## config.mk

```make
export PLATFORM = ihp-sg13g2
export DESIGN_NAME = sam_str_tx
export DESIGN_NICKNAME = d
export VERILOG_FILES = /design/src/rtl/sam_pkg.sv /design/src/rtl/sam_pw_bit.sv /design/src/rtl/sam_str_tx.sv
export SDC_FILE = /design/constraint.sdc
export NUM_CORES = 1
export LEC_CHECK = 0
export BUFFER_PORTS_ARGS = -buffer_cell sg13g2_buf_2
export CORE_UTILIZATION = 50
export CTS_CLUSTER_SIZE = 5
export DETAILED_ROUTE_END_ITERATION = 8
export GPL_TIMING_DRIVEN = 0
export PLACE_DENSITY = 0.7
export SYNTH_ARGS = -nofsm -noshare
export SYNTH_HDL_FRONTEND = slang
export SYNTH_HIERARCHICAL = 1
export SYNTH_SLANG_ARGS = --single-unit
```

## constraint.sdc

```tcl
create_clock -name clk -period 2.8 [get_ports clk]
set_input_delay 0.28 -clock clk [delete_from_list [all_inputs] [get_ports clk]]
set_output_delay 0.28 -clock clk [all_outputs]
set_load 0.1 [all_outputs]
```

## src/rtl/sam_pkg.sv

```systemverilog
// Shared types and constants for the SAM serial stimulus transmitter.
package sam_pkg;
  localparam int N_W   = 4;
  localparam int CNT_W = 5;

  localparam int DEF_ONE_HI  = 12;
  localparam int DEF_ONE_LO  = 6;
  localparam int DEF_ZERO_HI = 6;
  localparam int DEF_ZERO_LO = 12;
  localparam int DEF_GAP     = 2;

  typedef enum logic [2:0] {
    ST_IDLE,
    ST_CFG_LEAD,
    ST_CFG_SHIFT,
    ST_CFG_TAIL,
    ST_GAP,
    ST_READY,
    ST_BIT_HI,
    ST_BIT_LO
  } sam_state_e;
endpackage

```

## src/rtl/sam_pw_bit.sv

```systemverilog
// Pulse-width bit encoder: one high phase then one low phase, lengths picked by bit value.
module sam_pw_bit
  import sam_pkg::*;
(
  input  logic             clk,
  input  logic             reset,
  input  logic             start,
  input  logic             bit_val,
  input  logic [CNT_W-1:0] one_hi,
  input  logic [CNT_W-1:0] one_lo,
  input  logic [CNT_W-1:0] zero_hi,
  input  logic [CNT_W-1:0] zero_lo,
  output logic             str_bit,
  output logic             hi_done,
  output logic             done
);
  logic             active;
  logic [CNT_W-1:0] cnt;
  logic [CNT_W-1:0] lo_len;

  // Both strobes flag the last cycle of their phase so a new bit can start back to back.
  assign hi_done = active &  str_bit & (cnt == CNT_W'(1));
  assign done    = active & ~str_bit & (cnt == CNT_W'(1));

  always_ff @(posedge clk or negedge reset) begin
    if (!reset) begin
      active  <= 1'b0;
      str_bit <= 1'b0;
      cnt     <= '0;
      lo_len  <= '0;
    end else if (start) begin
      active  <= 1'b1;
      str_bit <= 1'b1;
      cnt     <= bit_val ? one_hi : zero_hi;
      lo_len  <= bit_val ? one_lo : zero_lo;
    end else if (hi_done) begin
      str_bit <= 1'b0;
      cnt     <= lo_len;
    end else if (done) begin
      active  <= 1'b0;
    end else if (active) begin
      cnt     <= cnt - 1'b1;
    end
  end
endmodule

```

## src/rtl/sam_str_tx.sv

```systemverilog
// SAM stimulus transmitter: shifts n/d/N under mode=1, then sends pulse-width coded messages.
module sam_str_tx
  import sam_pkg::*;
#(
  parameter int KEY_LEN = 8,
  parameter int MSG_W   = 16,
  parameter int ONE_HI  = DEF_ONE_HI,
  parameter int ONE_LO  = DEF_ONE_LO,
  parameter int ZERO_HI = DEF_ZERO_HI,
  parameter int ZERO_LO = DEF_ZERO_LO,
  parameter int GAP     = DEF_GAP
) (
  input  logic               clk,
  input  logic               reset,
  input  logic               cfg_start,
  input  logic [N_W-1:0]     cfg_n,
  input  logic [KEY_LEN-1:0] cfg_d,
  input  logic [KEY_LEN-1:0] cfg_N,
  input  logic               msg_valid,
  input  logic [MSG_W-1:0]   msg_data,
  output logic               msg_ready,
  output logic               mode,
  output logic               str,
  output logic               busy,
  output logic               configured
);
  localparam int SHIFT_LEN = N_W + 2*KEY_LEN;
  localparam int SH_W      = $clog2(SHIFT_LEN + 1);
  localparam int GAP_W     = $clog2(GAP + 1);
  localparam int DUR_MAX   = (1 << CNT_W) - 1;

  if (ONE_HI < 1 || ONE_HI > DUR_MAX || ONE_LO < 1 || ONE_LO > DUR_MAX ||
      ZERO_HI < 1 || ZERO_HI > DUR_MAX || ZERO_LO < 1 || ZERO_LO > DUR_MAX) begin : g_bad_dur
    $error("sam_str_tx: bit durations must lie in 1..%0d", DUR_MAX);
  end
  if (ONE_HI <= ONE_LO || ZERO_LO <= ZERO_HI) begin : g_bad_code
    $error("sam_str_tx: need ONE_HI > ONE_LO and ZERO_LO > ZERO_HI");
  end
  if (GAP < 1 || GAP > DUR_MAX) begin : g_bad_gap
    $error("sam_str_tx: GAP must lie in 1..%0d", DUR_MAX);
  end
  if (MSG_W < (1 << N_W) - 1) begin : g_bad_msgw
    $error("sam_str_tx: MSG_W too narrow for the largest n");
  end

  sam_state_e         state;
  logic [N_W-1:0]     n_q;
  logic [KEY_LEN-1:0] d_q;
  logic [KEY_LEN-1:0] nn_q;
  logic [SHIFT_LEN-1:0] cfg_sr;
  logic [SH_W-1:0]    sh_cnt;
  logic [GAP_W-1:0]   gap_cnt;
  logic [MSG_W-1:0]   msg_sr;
  logic [N_W-1:0]     bit_cnt;
  logic               str_cfg;

  logic               hs;
  logic [MSG_W-1:0]   aligned;
  logic               pw_start;
  logic               pw_bit;
  logic               str_bit;
  logic               hi_done;
  logic               done;

  assign msg_ready = (state == ST_READY);
  assign hs        = msg_ready & msg_valid & ~cfg_start;

  // Left-align bit n-1 at the MSB; zeros shifted in behind it supply the trailer bit.
  assign aligned   = msg_data << (MSG_W - int'(n_q));
  assign pw_start  = hs | ((state == ST_BIT_LO) & done & (bit_cnt != '0));
  assign pw_bit    = hs ? aligned[MSG_W-1] : msg_sr[MSG_W-1];

  // Only one of the two flops is ever nonzero, so the OR never glitches high.
  assign str = str_cfg | str_bit;

  sam_pw_bit u_pw (
    .clk     (clk),
    .reset   (reset),
    .start   (pw_start),
    .bit_val (pw_bit),
    .one_hi  (CNT_W'(ONE_HI)),
    .one_lo  (CNT_W'(ONE_LO)),
    .zero_hi (CNT_W'(ZERO_HI)),
    .zero_lo (CNT_W'(ZERO_LO)),
    .str_bit (str_bit),
    .hi_done (hi_done),
    .done    (done)
  );

  always_ff @(posedge clk or negedge reset) begin
    if (!reset) begin
      state      <= ST_IDLE;
      n_q        <= '0;
      d_q        <= '0;
      nn_q       <= '0;
      cfg_sr     <= '0;
      sh_cnt     <= '0;
      gap_cnt    <= '0;
      msg_sr     <= '0;
      bit_cnt    <= '0;
      str_cfg    <= 1'b0;
      mode       <= 1'b0;
      busy       <= 1'b0;
      configured <= 1'b0;
    end else begin
      case (state)
        ST_IDLE, ST_READY: begin
          if (cfg_start) begin
            n_q   <= cfg_n;
            d_q   <= cfg_d;
            nn_q  <= cfg_N;
            mode  <= 1'b1;
            busy  <= 1'b1;
            state <= ST_CFG_LEAD;
          end else if (hs) begin
            msg_sr  <= aligned << 1;
            bit_cnt <= n_q;
            busy    <= 1'b1;
            state   <= ST_BIT_HI;
          end
        end
        ST_CFG_LEAD: begin
          str_cfg <= n_q[N_W-1];
          cfg_sr  <= {n_q, d_q, nn_q} << 1;
          sh_cnt  <= SH_W'(SHIFT_LEN - 1);
          state   <= ST_CFG_SHIFT;
        end
        ST_CFG_SHIFT: begin
          if (sh_cnt == '0) begin
            str_cfg <= 1'b0;
            state   <= ST_CFG_TAIL;
          end else begin
            str_cfg <= cfg_sr[SHIFT_LEN-1];
            cfg_sr  <= cfg_sr << 1;
            sh_cnt  <= sh_cnt - 1'b1;
          end
        end
        ST_CFG_TAIL: begin
          mode    <= 1'b0;
          gap_cnt <= GAP_W'(GAP);
          state   <= ST_GAP;
        end
        ST_GAP: begin
          if (gap_cnt == GAP_W'(1)) begin
            busy       <= 1'b0;
            configured <= 1'b1;
            state      <= ST_READY;
          end else begin
            gap_cnt <= gap_cnt - 1'b1;
          end
        end
        ST_BIT_HI: begin
          if (hi_done) state <= ST_BIT_LO;
        end
        ST_BIT_LO: begin
          if (done) begin
            if (bit_cnt != '0) begin
              msg_sr  <= msg_sr << 1;
              bit_cnt <= bit_cnt - 1'b1;
              state   <= ST_BIT_HI;
            end else begin
              gap_cnt <= GAP_W'(GAP);
              state   <= ST_GAP;
            end
          end
        end
        default: state <= ST_IDLE;
      endcase
    end
  end
endmodule

```

==> reports/qor.txt, run 1 <==
Synthesis Warnings -> 4
Register area -> 4066 µm²
Post-synthesis cell area -> 9154 µm²
DR WL Metal3 -> 7.238 mm
Final Wtd Congestion -> 0.4793
Yosys top cell area share -> 44.42%
Synth cell types -> 35
CTS Buf Count -> 17
Core area -> 17840 µm²
Slew HR -> 86.71%
CTS Root Cell -> buf_4
Drt via density -> 6.320
Standard-cell row count -> 35
Clock sinks -> 83
Routed WL per cell -> 25.71 µm
Slew Viols, Final -> 0
Final setup viols -> 0
TritonCTS clock tree -> built
Average size of a mapped cell -> 16.89 µm²
Post-synthesis sequential area ratio -> 44.42%
Resize count post-CTS -> 0
CP startpoint kind -> flip-flop
# nets final -> 707
IO Port Bufs -> 43
First-pass GRT wire length -> 28.53 mm
Pre-CTS setup slack -> 0.6452 ns
# Post-CTS Setup Buffers -> 0
DR WL Metal4 -> 553 µm
Final core occ -> 58.64%
Clock transition at path regs -> 0.04 ns
Total grt overflow -> 0
Tightest Pin Transition -> 0.3333 ns
Period utilization -> 77.37%
Antenna Nets Post-Route -> 0
Num ports -> 45
Post-layout min period -> 2.166 ns
Crit path required time -> 3.01 ns
Hold WS -> 0.1096 ns
DP HPWL -> 13.54 mm
Peak supply drop -> 9.381 mV
Width of the die -> 170.3 µm
Multi-input gate area -> 4485 µm²
Crit path max fanout -> 8
Area leader, netlist -> dfrbpq_1
Failing checks -> max-fanout violations
Bufs on Longest Clock Path -> 2
Initial antenna violation count -> 0
Initial detailed-routing violation count -> 340
Tapcells -> 0
Fmax -> 461.6 MHz
Leakage -> 0.5180 µW
FF+latch count, synth -> 83
Largest net degree at the start of global routing -> 17
Worst-Skew Late Latency -> 0.34 ns
Final worst slack -> 0.6337 ns
Setup TNS -> 0 ns
Total number of vias -> 4285
Die H -> 170.3 µm
CP arrival -> 2.38 ns
Synth Flop Type -> dfrbpq_1
Die area -> 29000 µm²
Pre-antenna DRT Iters -> 4
Fin. Hold Viols -> 0
Filler instances -> 980
Top cells by area, synth -> dfrbpq_1 44%, mux2_1 16%, o21ai_1 5.1%
DRC viols -> 0
Endpoint class of the critical path -> flip-flop
Hold_buf cts -> 0
Max-fanout violation count -> 1
Routed Metal2 length -> 9.611 mm
Count leader, synth -> dfrbpq_1
Skew final -> 0.01118 ns
Hold crit path type -> in -> reg
Pwr dens -> 554.3 nW/µm²
Layout area overhead -> 14.31%
Status -> finished, violations left
Vias in the first global route -> 4389
WL final -> 17.43 mm
Initial Utilization -> 51.30%
Htree depth -> 4
RSZ-0062 raised after global routing -> false
Crit path kind -> reg -> reg
Syn Inst Count -> 542
Commonest cells in the synthesized netlist -> 83 x dfrbpq_1, 82 x mux2_1, 51 x o21ai_1, 41 x nand2_1, 40 x nor2_1
Max_cap viols -> 0
Gr usage total -> 8.488%
Share of layout cells above drive strength 1 -> 14.31%
ANT cells -> 0
==> routing by layer <==
metal   GRT usage [%]  up-vias  share of wire (%)
Metal1              -     2218                  -
Metal2          22.44     1958                 55
Metal3          12.60      107                 42
Metal4              0        2                3.2
Metal5              0        -               0.17
==> where the power goes <==
| part | switching, µW | internal (µW) | total [µW] |
|---|---|---|---|
| clock network | 322 | 445 | 767 |
| registers | 212 | 2370 | 2590 |
| logic | 1270 | 1180 | 2450 |
| total | 1810 | 3990 | 5800 |
==> registers in the layout (all words and copies together) (netlist names), 2 cells and up <==
name / count
cfg_sr: 19
n_q: 4
u_pw/cnt: 5
gap_cnt: 2
msg_sr: 14
d_q: 8
u_pw/lo_len: 5
bit_cnt: 4
state: 3
sh_cnt: 5
nn_q: 8
==> layout by cell type (no fill, tap or decap), types with 11 or more instances in the layout <==
| master | synthesis | final |
|---|---|---|
| inv_1 | 22 | 35 |
| nand2_1 | 41 | 41 |
| buf_8 | 5 | 21 |
| nand3_1 | 22 | 22 |
| mux2_1 | 82 | 82 |
| a21oi_1 | 39 | 39 |
| nor2b_1 | 12 | 12 |
| a221oi_1 | 11 | 11 |
| buf_2 | 19 | 62 |
| buf_1 | 16 | 61 |
| a22oi_1 | 17 | 17 |
| nand2b_1 | 18 | 18 |
| dfrbpq_1 | 83 | 83 |
| o21ai_1 | 51 | 51 |
| tielo | 1 | 12 |
| nor2_1 | 40 | 40 |
==> logic make-up after synthesis <==
family                 Yosys count  share of synthesized area [%]
AND/OR/NAND/NOR                177                          16.95
multiplexers                    86                          17.92
other                            2                         0.1586
XOR/XNOR                         2                         0.3172
flip-flops                      83                          44.42
AO/OA/AOI/OAI                  126                          13.81
buffers and inverters           66                          6.423
==> per-stage QoR <==
| step | power (µW) | cells | cell area (µm²) |
|---|---|---|---|
| 3_3_place_gp | 4825 | 603 | 9674 |
| 2_1_floorplan | 4400 | 560 | 9284 |
| 6_report | 5800 | 678 | 10460 |
| 5_1_grt | 6146 | 678 | 10460 |
| 4_1_cts | 5801 | 678 | 10460 |
| 3_5_place_dp | 5022 | 648 | 10000 |
==> area by class of cell <==
cell class	count	share of cell area, %
Multi-Input combinational cell	391	42.86
Sequential cell	83	38.86
Timing Repair Buffer	88	6.849
Buffer	43	4.300
Clock buffer	17	3.745
Tie cell	20	1.387
Inverter	23	1.318
Clock inverter	13	0.6763
==> worst max-delay path, stage by stage, from the launching register on <==
cell and delay (ns):
dfrbpq_1 0.27, nor2b_1 0.19, nand3_1 0.12, nor2_1 0.08, buf_1 0.17, inv_1 0.11
nand2_1 0.05, nand2b_1 0.07, buf_4 0.11, inv_8 0.02, buf_1 0.12, buf_8 0.10
buf_1 0.15, buf_1 0.14, buf_1 0.18, nor2_1 0.08, a21oi_1 0.07
==> worst paths after layout <==
check                                  from        endpoint  slack (ns)  depth (start not counted)
max in group asynchronous             reset         nn_q[5]        1.68                          5
worst max register to register  u_pw/cnt[0]  u_pw/lo_len[0]        0.63                         16
worst min-delay path               cfg_n[1]          n_q[1]        0.11                          3
min in group asynchronous             reset         str_cfg        0.30                          2
worst max-delay path            u_pw/cnt[0]  u_pw/lo_len[0]        0.63                         16
worst min register to register   configured      configured        0.28                          2
Power figures use the tool's default switching activity.
==> run 2: changes to the inputs <==
==> constraint.sdc (replaced) <==
create_clock -name clk -period 2.21 [get_ports clk]
set_input_delay 0.221 -clock clk [delete_from_list [all_inputs] [get_ports clk]]
set_output_delay 0.221 -clock clk [all_outputs]
set_load 0.1 [all_outputs]
==> reports/qor.txt, run 2 (same netlist as run 1, synthesis figures left out) <==
Post-layout min period -> 2.055 ns
Routed Metal2 length -> 9.590 mm
Max_cap viols -> 0
Net Sw Power -> 2290 µW
Leakage -> 0.5180 µW
Initial antenna violation count -> 0
Max-fanout violation count -> 1
Crit path largest cell delay -> 0.23 ns
Status -> finished, violations left
Hold Crit Start -> cfg_n[1]
Sw Share -> 31.13%
R2R cell count -> 14
Reg power frac -> 44.6%
Gr usage total -> 8.488%
Internal -> 5067 µW
Initial detailed-routing violation count -> 334
Tapcells -> 0
Tightest Pin Transition -> 0.3371 ns
Pre-antenna DRT Iters -> 4
Largest reg by FF count -> cfg_sr
Sequence of cells on the critical path -> buf_2, buf_2, buf_1, mux2_1, mux4_1, mux2_1, nand2_1, o21ai_1, buf_1, buf_1, buf_1, nor2b_1, a21oi_1, a21oi_1
WL final -> 17.47 mm
Critical path's most frequent cell -> buf_1
DP HPWL -> 13.54 mm
Slowest CP cell -> mux2_1
Clock transition at path regs -> 0.04 ns
Worst Path Buf+Inv -> 6
Hold crit path type -> in -> reg
Antenna Nets Post-Route -> 0
Peak supply drop -> 11.94 mV
DR WL Metal4 -> 633 µm
CTS Root Cell -> buf_4
Total number of vias -> 4288
CP startpoint kind -> flip-flop
Skew final -> 0.01179 ns
Die area -> 29000 µm²
RSZ-0062 raised after global routing -> false
Biggest regs -> cfg_sr: 19 flops, msg_sr: 14 flops
Clock sinks -> 83
Clock share of power -> 13.3%
DR WL Metal3 -> 7.211 mm
Num ports -> 45
Final setup viols -> 0
Worst hold path endpoint -> n_q[1]
Total grt overflow -> 0
CP arrival -> 2.27 ns
Width of the die -> 170.3 µm
Crit path kind -> reg -> reg
ANT cells -> 0
Layout area overhead -> 14.41%
IO Port Bufs -> 43
First-pass GRT wire length -> 28.53 mm
Drt via density -> 6.324
CTS Buf Count -> 17
Setup TNS -> 0 ns
Slew Viols, Final -> 0
Resize count post-CTS -> 0
Bufs on Longest Clock Path -> 2
Hold_buf cts -> 0
Final Wtd Congestion -> 0.4793
Crit-path leading delay family -> buffers and inverters
Core area -> 17840 µm²
Worst-Skew Late Latency -> 0.34 ns
Commonest cells after routing, fill and taps aside -> 82 x mux2_1, 82 x dfrbpq_1, 64 x buf_2
Slew HR -> 86.56%
Period utilization -> 92.99%
# Post-CTS Setup Buffers -> 0
Crit path required time -> 2.43 ns
Fin. Hold Viols -> 0
RR Endpoint -> u_pw/lo_len[2]
Filler instances -> 979
Failing checks -> max-fanout violations
Vias in the first global route -> 4389
Crit path max fanout -> 8
Endpoint class of the critical path -> flip-flop
Total Power -> 7357 µW
Largest net degree at the start of global routing -> 17
# nets final -> 707
Die H -> 170.3 µm
Reg2reg start -> n_q[0]
TritonCTS clock tree -> built
Fmax -> 486.6 MHz
DRC viols -> 0
Hold path depth -> 3
Max reg flops -> 19
Worst R2R Setup Slack -> 0.15 ns
Share of layout cells above drive strength 1 -> 14.90%
Standard-cell row count -> 35
Htree depth -> 4
Routed WL per cell -> 25.76 µm
Comb power frac -> 42.2%
Pwr dens -> 702.5 nW/µm²
Initial Utilization -> 51.30%
-- run 2: cell count changes in the layout (fill, tap and decap cells not counted) --
cell | previous run | this run
dfrbpq_1 | 83 | 82
nor2b_1 | 12 | 11
buf_2 | 62 | 64
nor2b_2 | 1 | 2
buf_1 | 61 | 59
dfrbpq_2 | 0 | 1
-- run 2: worst max-delay path by stage --
stage | cells past startpoint | slack [ns] | endpoint | startpoint
floorplan | 11 | 0.63 | u_pw/cnt[3] | n_q[0]
global placement | 11 | 0.43 | u_pw/cnt[3] | n_q[0]
detailed placement | 16 | 0.06 | u_pw/lo_len[0] | u_pw/cnt[0]
CTS | 16 | 0.03 | u_pw/lo_len[0] | u_pw/cnt[0]
global route | 13 | 0.007 | u_pw/cnt[3] | n_q[1]
finish | 14 | 0.15 | u_pw/lo_len[2] | n_q[0]
-- run 2: worst register-to-register path, stage delays in order, from the launching register on --
cell      delay [ns]
dfrbpq_1        0.17
buf_2           0.14
buf_2           0.13
buf_1           0.20
mux2_1          0.23
mux4_1          0.19
mux2_1          0.12
nand2_1         0.05
o21ai_1         0.05
buf_1           0.17
buf_1           0.13
buf_1           0.14
nor2b_1         0.09
a21oi_1         0.05
a21oi_1         0.08
-- run 2: metrics by stage --
step	area, µm²	cells	util, %	hold slack [ns]	setup WS (ns)
finish	10470	678	58.69	0.04936	0.1549
global route	10470	678	58.69	0.02077	0.006685
CTS	10460	678	58.64	0.03584	0.03027
detailed placement	10000	648	56.04	0.2782	0.05518
global placement	9674	603	54.21	0.2741	0.4260
floorplan	9284	560	-	0.2626	0.6312
-- run 2: cell type report --
type,instances,area (µm²),share of cell area (%)
multi-input cells,391,4489,42.86
flip-flops and latches,83,4068,38.84
repair buffers,88,718.5,6.861
plain buffers,43,451.8,4.314
clock buffers,17,391.9,3.742
tie cells,20,145.2,1.386
inverters,23,137.9,1.317
clock inverters,13,70.76,0.6757
-- run 2: power groups by stage --
stage / clock, µW / combinational, µW / sequential, µW
2_1_floorplan: 0 / 2310 / 3270
3_3_place_gp: 0 / 2830 / 3280
3_5_place_dp: 0 / 3060 / 3300
4_1_cts: 997 / 3070 / 3280
5_1_grt: 1060 / 3390 / 3340
6_report: 976 / 3100 / 3280
-- run 2: routing by layer --
| layer | share of wire, % | vias to the layer above | track usage (%) |
|---|---|---|---|
| Metal1 | - | 2219 | - |
| Metal2 | 55 | 1946 | 22.44 |
| Metal3 | 41 | 121 | 12.60 |
| Metal4 | 3.6 | 2 | 0 |
| Metal5 | 0.17 | - | 0 |
==> run 3: changes to the inputs <==
--- a/config.mk
+++ b/config.mk
@@ -6,11 +6,10 @@
 export NUM_CORES = 1
 export LEC_CHECK = 0
 export BUFFER_PORTS_ARGS = -buffer_cell sg13g2_buf_2
-export CORE_UTILIZATION = 50
+export CORE_UTILIZATION = 40
 export CTS_CLUSTER_SIZE = 5
 export DETAILED_ROUTE_END_ITERATION = 8
 export GPL_TIMING_DRIVEN = 0
-export PLACE_DENSITY = 0.7
 export SYNTH_ARGS = -nofsm -noshare
 export SYNTH_HDL_FRONTEND = slang
 export SYNTH_HIERARCHICAL = 1
==> reports/qor.txt, run 3 (same netlist as run 1, synthesis figures left out) <==
Htree depth -> 4
Biggest regs -> cfg_sr: 19 flops, msg_sr: 14 flops
# nets final -> 709
Fin. Hold Viols -> 0
Die area -> 34700 µm²
Final Wtd Congestion -> 0.5103
Standard-cell row count -> 39
CTS Buf Count -> 17
Slew HR -> 85.31%
Final setup viols -> 0
Crit path required time -> 2.36 ns
First-pass GRT wire length -> 28.41 mm
Sequence of cells on the critical path -> buf_1, buf_1, buf_1, buf_1, mux2_1, nand2_1, o21ai_1, buf_1, buf_1, buf_1, o21ai_1, a221oi_1
Crit path max fanout -> 8
Bufs on Longest Clock Path -> 2
Tightest Pin Transition -> 0.3683 ns
Pwr dens -> 735.0 nW/µm²
Critical path's most frequent cell -> buf_1
Initial detailed-routing violation count -> 305
Tapcells -> 0
Commonest cells after routing, fill and taps aside -> 82 x mux2_1, 82 x dfrbpq_1, 64 x buf_2
Num ports -> 45
Max reg flops -> 19
Largest net degree at the start of global routing -> 17
Fmax -> 494.5 MHz
Setup TNS -> 0 ns
Hold path depth -> 3
Total grt overflow -> 0
Skew final -> 0.01502 ns
Placed Area -> 9994 µm²
Core area -> 22220 µm²
Endpoint class of the critical path -> flip-flop
Hold Crit Start -> cfg_n[1]
Pre-antenna DRT Iters -> 4
Crit path largest cell delay -> 0.22 ns
IO Port Bufs -> 43
CP arrival -> 2.17 ns
Total Power -> 7971 µW
Vias in the first global route -> 4371
Failing checks -> max-fanout violations
RSZ-0062 raised after global routing -> false
Leakage -> 0.7816 µW
Hold crit path type -> in -> reg
CTS Root Cell -> buf_8
Antenna Nets Post-Route -> 0
Routed WL per cell -> 25.68 µm
Worst Path Buf+Inv -> 7
Initial antenna violation count -> 0
Placed cell count -> 647
Worst hold path endpoint -> n_q[1]
Slew Viols, Final -> 0
WL final -> 17.46 mm
Drt via density -> 6.332
TritonCTS clock tree -> built
Multi-input gate area -> 4489 µm²
CP startpoint kind -> flip-flop
Crit path kind -> reg -> reg
Worst R2R Setup Slack -> 0.19 ns
Period utilization -> 91.50%
Clock transition at path regs -> 0.03 ns
DP HPWL -> 13.29 mm
R2R cell count -> 12
Post-layout min period -> 2.022 ns
Gr usage total -> 7.015%
Width of the die -> 186.3 µm
Status -> finished, violations left
Layout area overhead -> 18.47%
Worst-Skew Late Latency -> 0.30 ns
Clock sinks -> 83
Peak supply drop -> 7.765 mV
Filler instances -> 1277
Finished Layout Cells -> 680
Register area -> 4068 µm²
Design area -> 10840 µm²
Total number of vias -> 4306
Max_cap viols -> 0
Largest reg by FF count -> cfg_sr
DRC viols -> 0
Slowest CP cell -> buf_1
ANT cells -> 0
Crit-path leading delay family -> buffers and inverters
Die H -> 186.3 µm
Max-fanout violation count -> 1
Reg2reg start -> n_q[2]
RR Endpoint -> u_pw/cnt[3]
Initial Utilization -> 41.20%
Share of layout cells above drive strength 1 -> 14.85%
## run 3: cell count changes in the layout (fill, tap and decap cells not counted), sizes merged
cell	change
buf	+2
## run 3: worst max path at each step
stage / from / slack [ns] / depth (start not counted) / to
floorplan: n_q[0] / 0.63 / 11 / u_pw/cnt[3]
global placement: n_q[0] / 0.42 / 11 / u_pw/cnt[3]
detailed placement: u_pw/cnt[0] / 0.08 / 16 / u_pw/lo_len[4]
CTS: u_pw/cnt[0] / 0.06 / 16 / u_pw/lo_len[4]
global route: u_pw/cnt[0] / 0.01 / 16 / u_pw/lo_len[4]
finish: n_q[2] / 0.19 / 12 / u_pw/cnt[3]
## run 3: where the power goes
group | switching (µW) | internal [µW]
clock | 503 | 1100
combinational | 1590 | 1500
sequential | 265 | 3010
total | 2360 | 5610
## run 3: per-layer routing
| metal | vias up | global-route usage (%) | routed length, µm |
|---|---|---|---|
| Metal4 | 3 | 0.1937 | 855 |
| Metal1 | 2211 | - | - |
| Metal3 | 156 | 10.60 | 7382 |
| Metal5 | - | 0 | 13 |
| Metal2 | 1936 | 18.07 | 9213 |
## run 3: final cells by class
class	instances	area share [%]
buffer	43	4.149
inverter	23	1.272
sequential	83	37.51
clock inverter	13	0.6525
clock buffer	17	6.910
multi-input combinational	391	41.39
timing repair buffer	90	6.776
tie	20	1.338
## run 3: repair_timing
item,in CTS,in global routing
setup endpoints to repair,0,7
setup buffers,0,3
gates resized for setup,0,4
hold buffers,0,0
## run 3: worst min-delay path, delay by kind of cell
kind / cells / cell delay [ns]
AO/OA/AOI/OAI: 1 / 0.04
buffers and inverters: 1 / 0.06
AND/OR/NAND/NOR: 1 / 0.03
## run 3: per-stage QoR
step / utilization (%) / hold WS (ns) / worst slack [ns]
6_report: 48.81 / 0.09358 / 0.1879
3_3_place_gp: 43.54 / 0.2773 / 0.4182
2_1_floorplan: - / 0.2626 / 0.6312
3_5_place_dp: 44.98 / 0.2794 / 0.08429
5_1_grt: 48.81 / 0.07776 / 0.01299
4_1_cts: 48.67 / 0.07776 / 0.05855
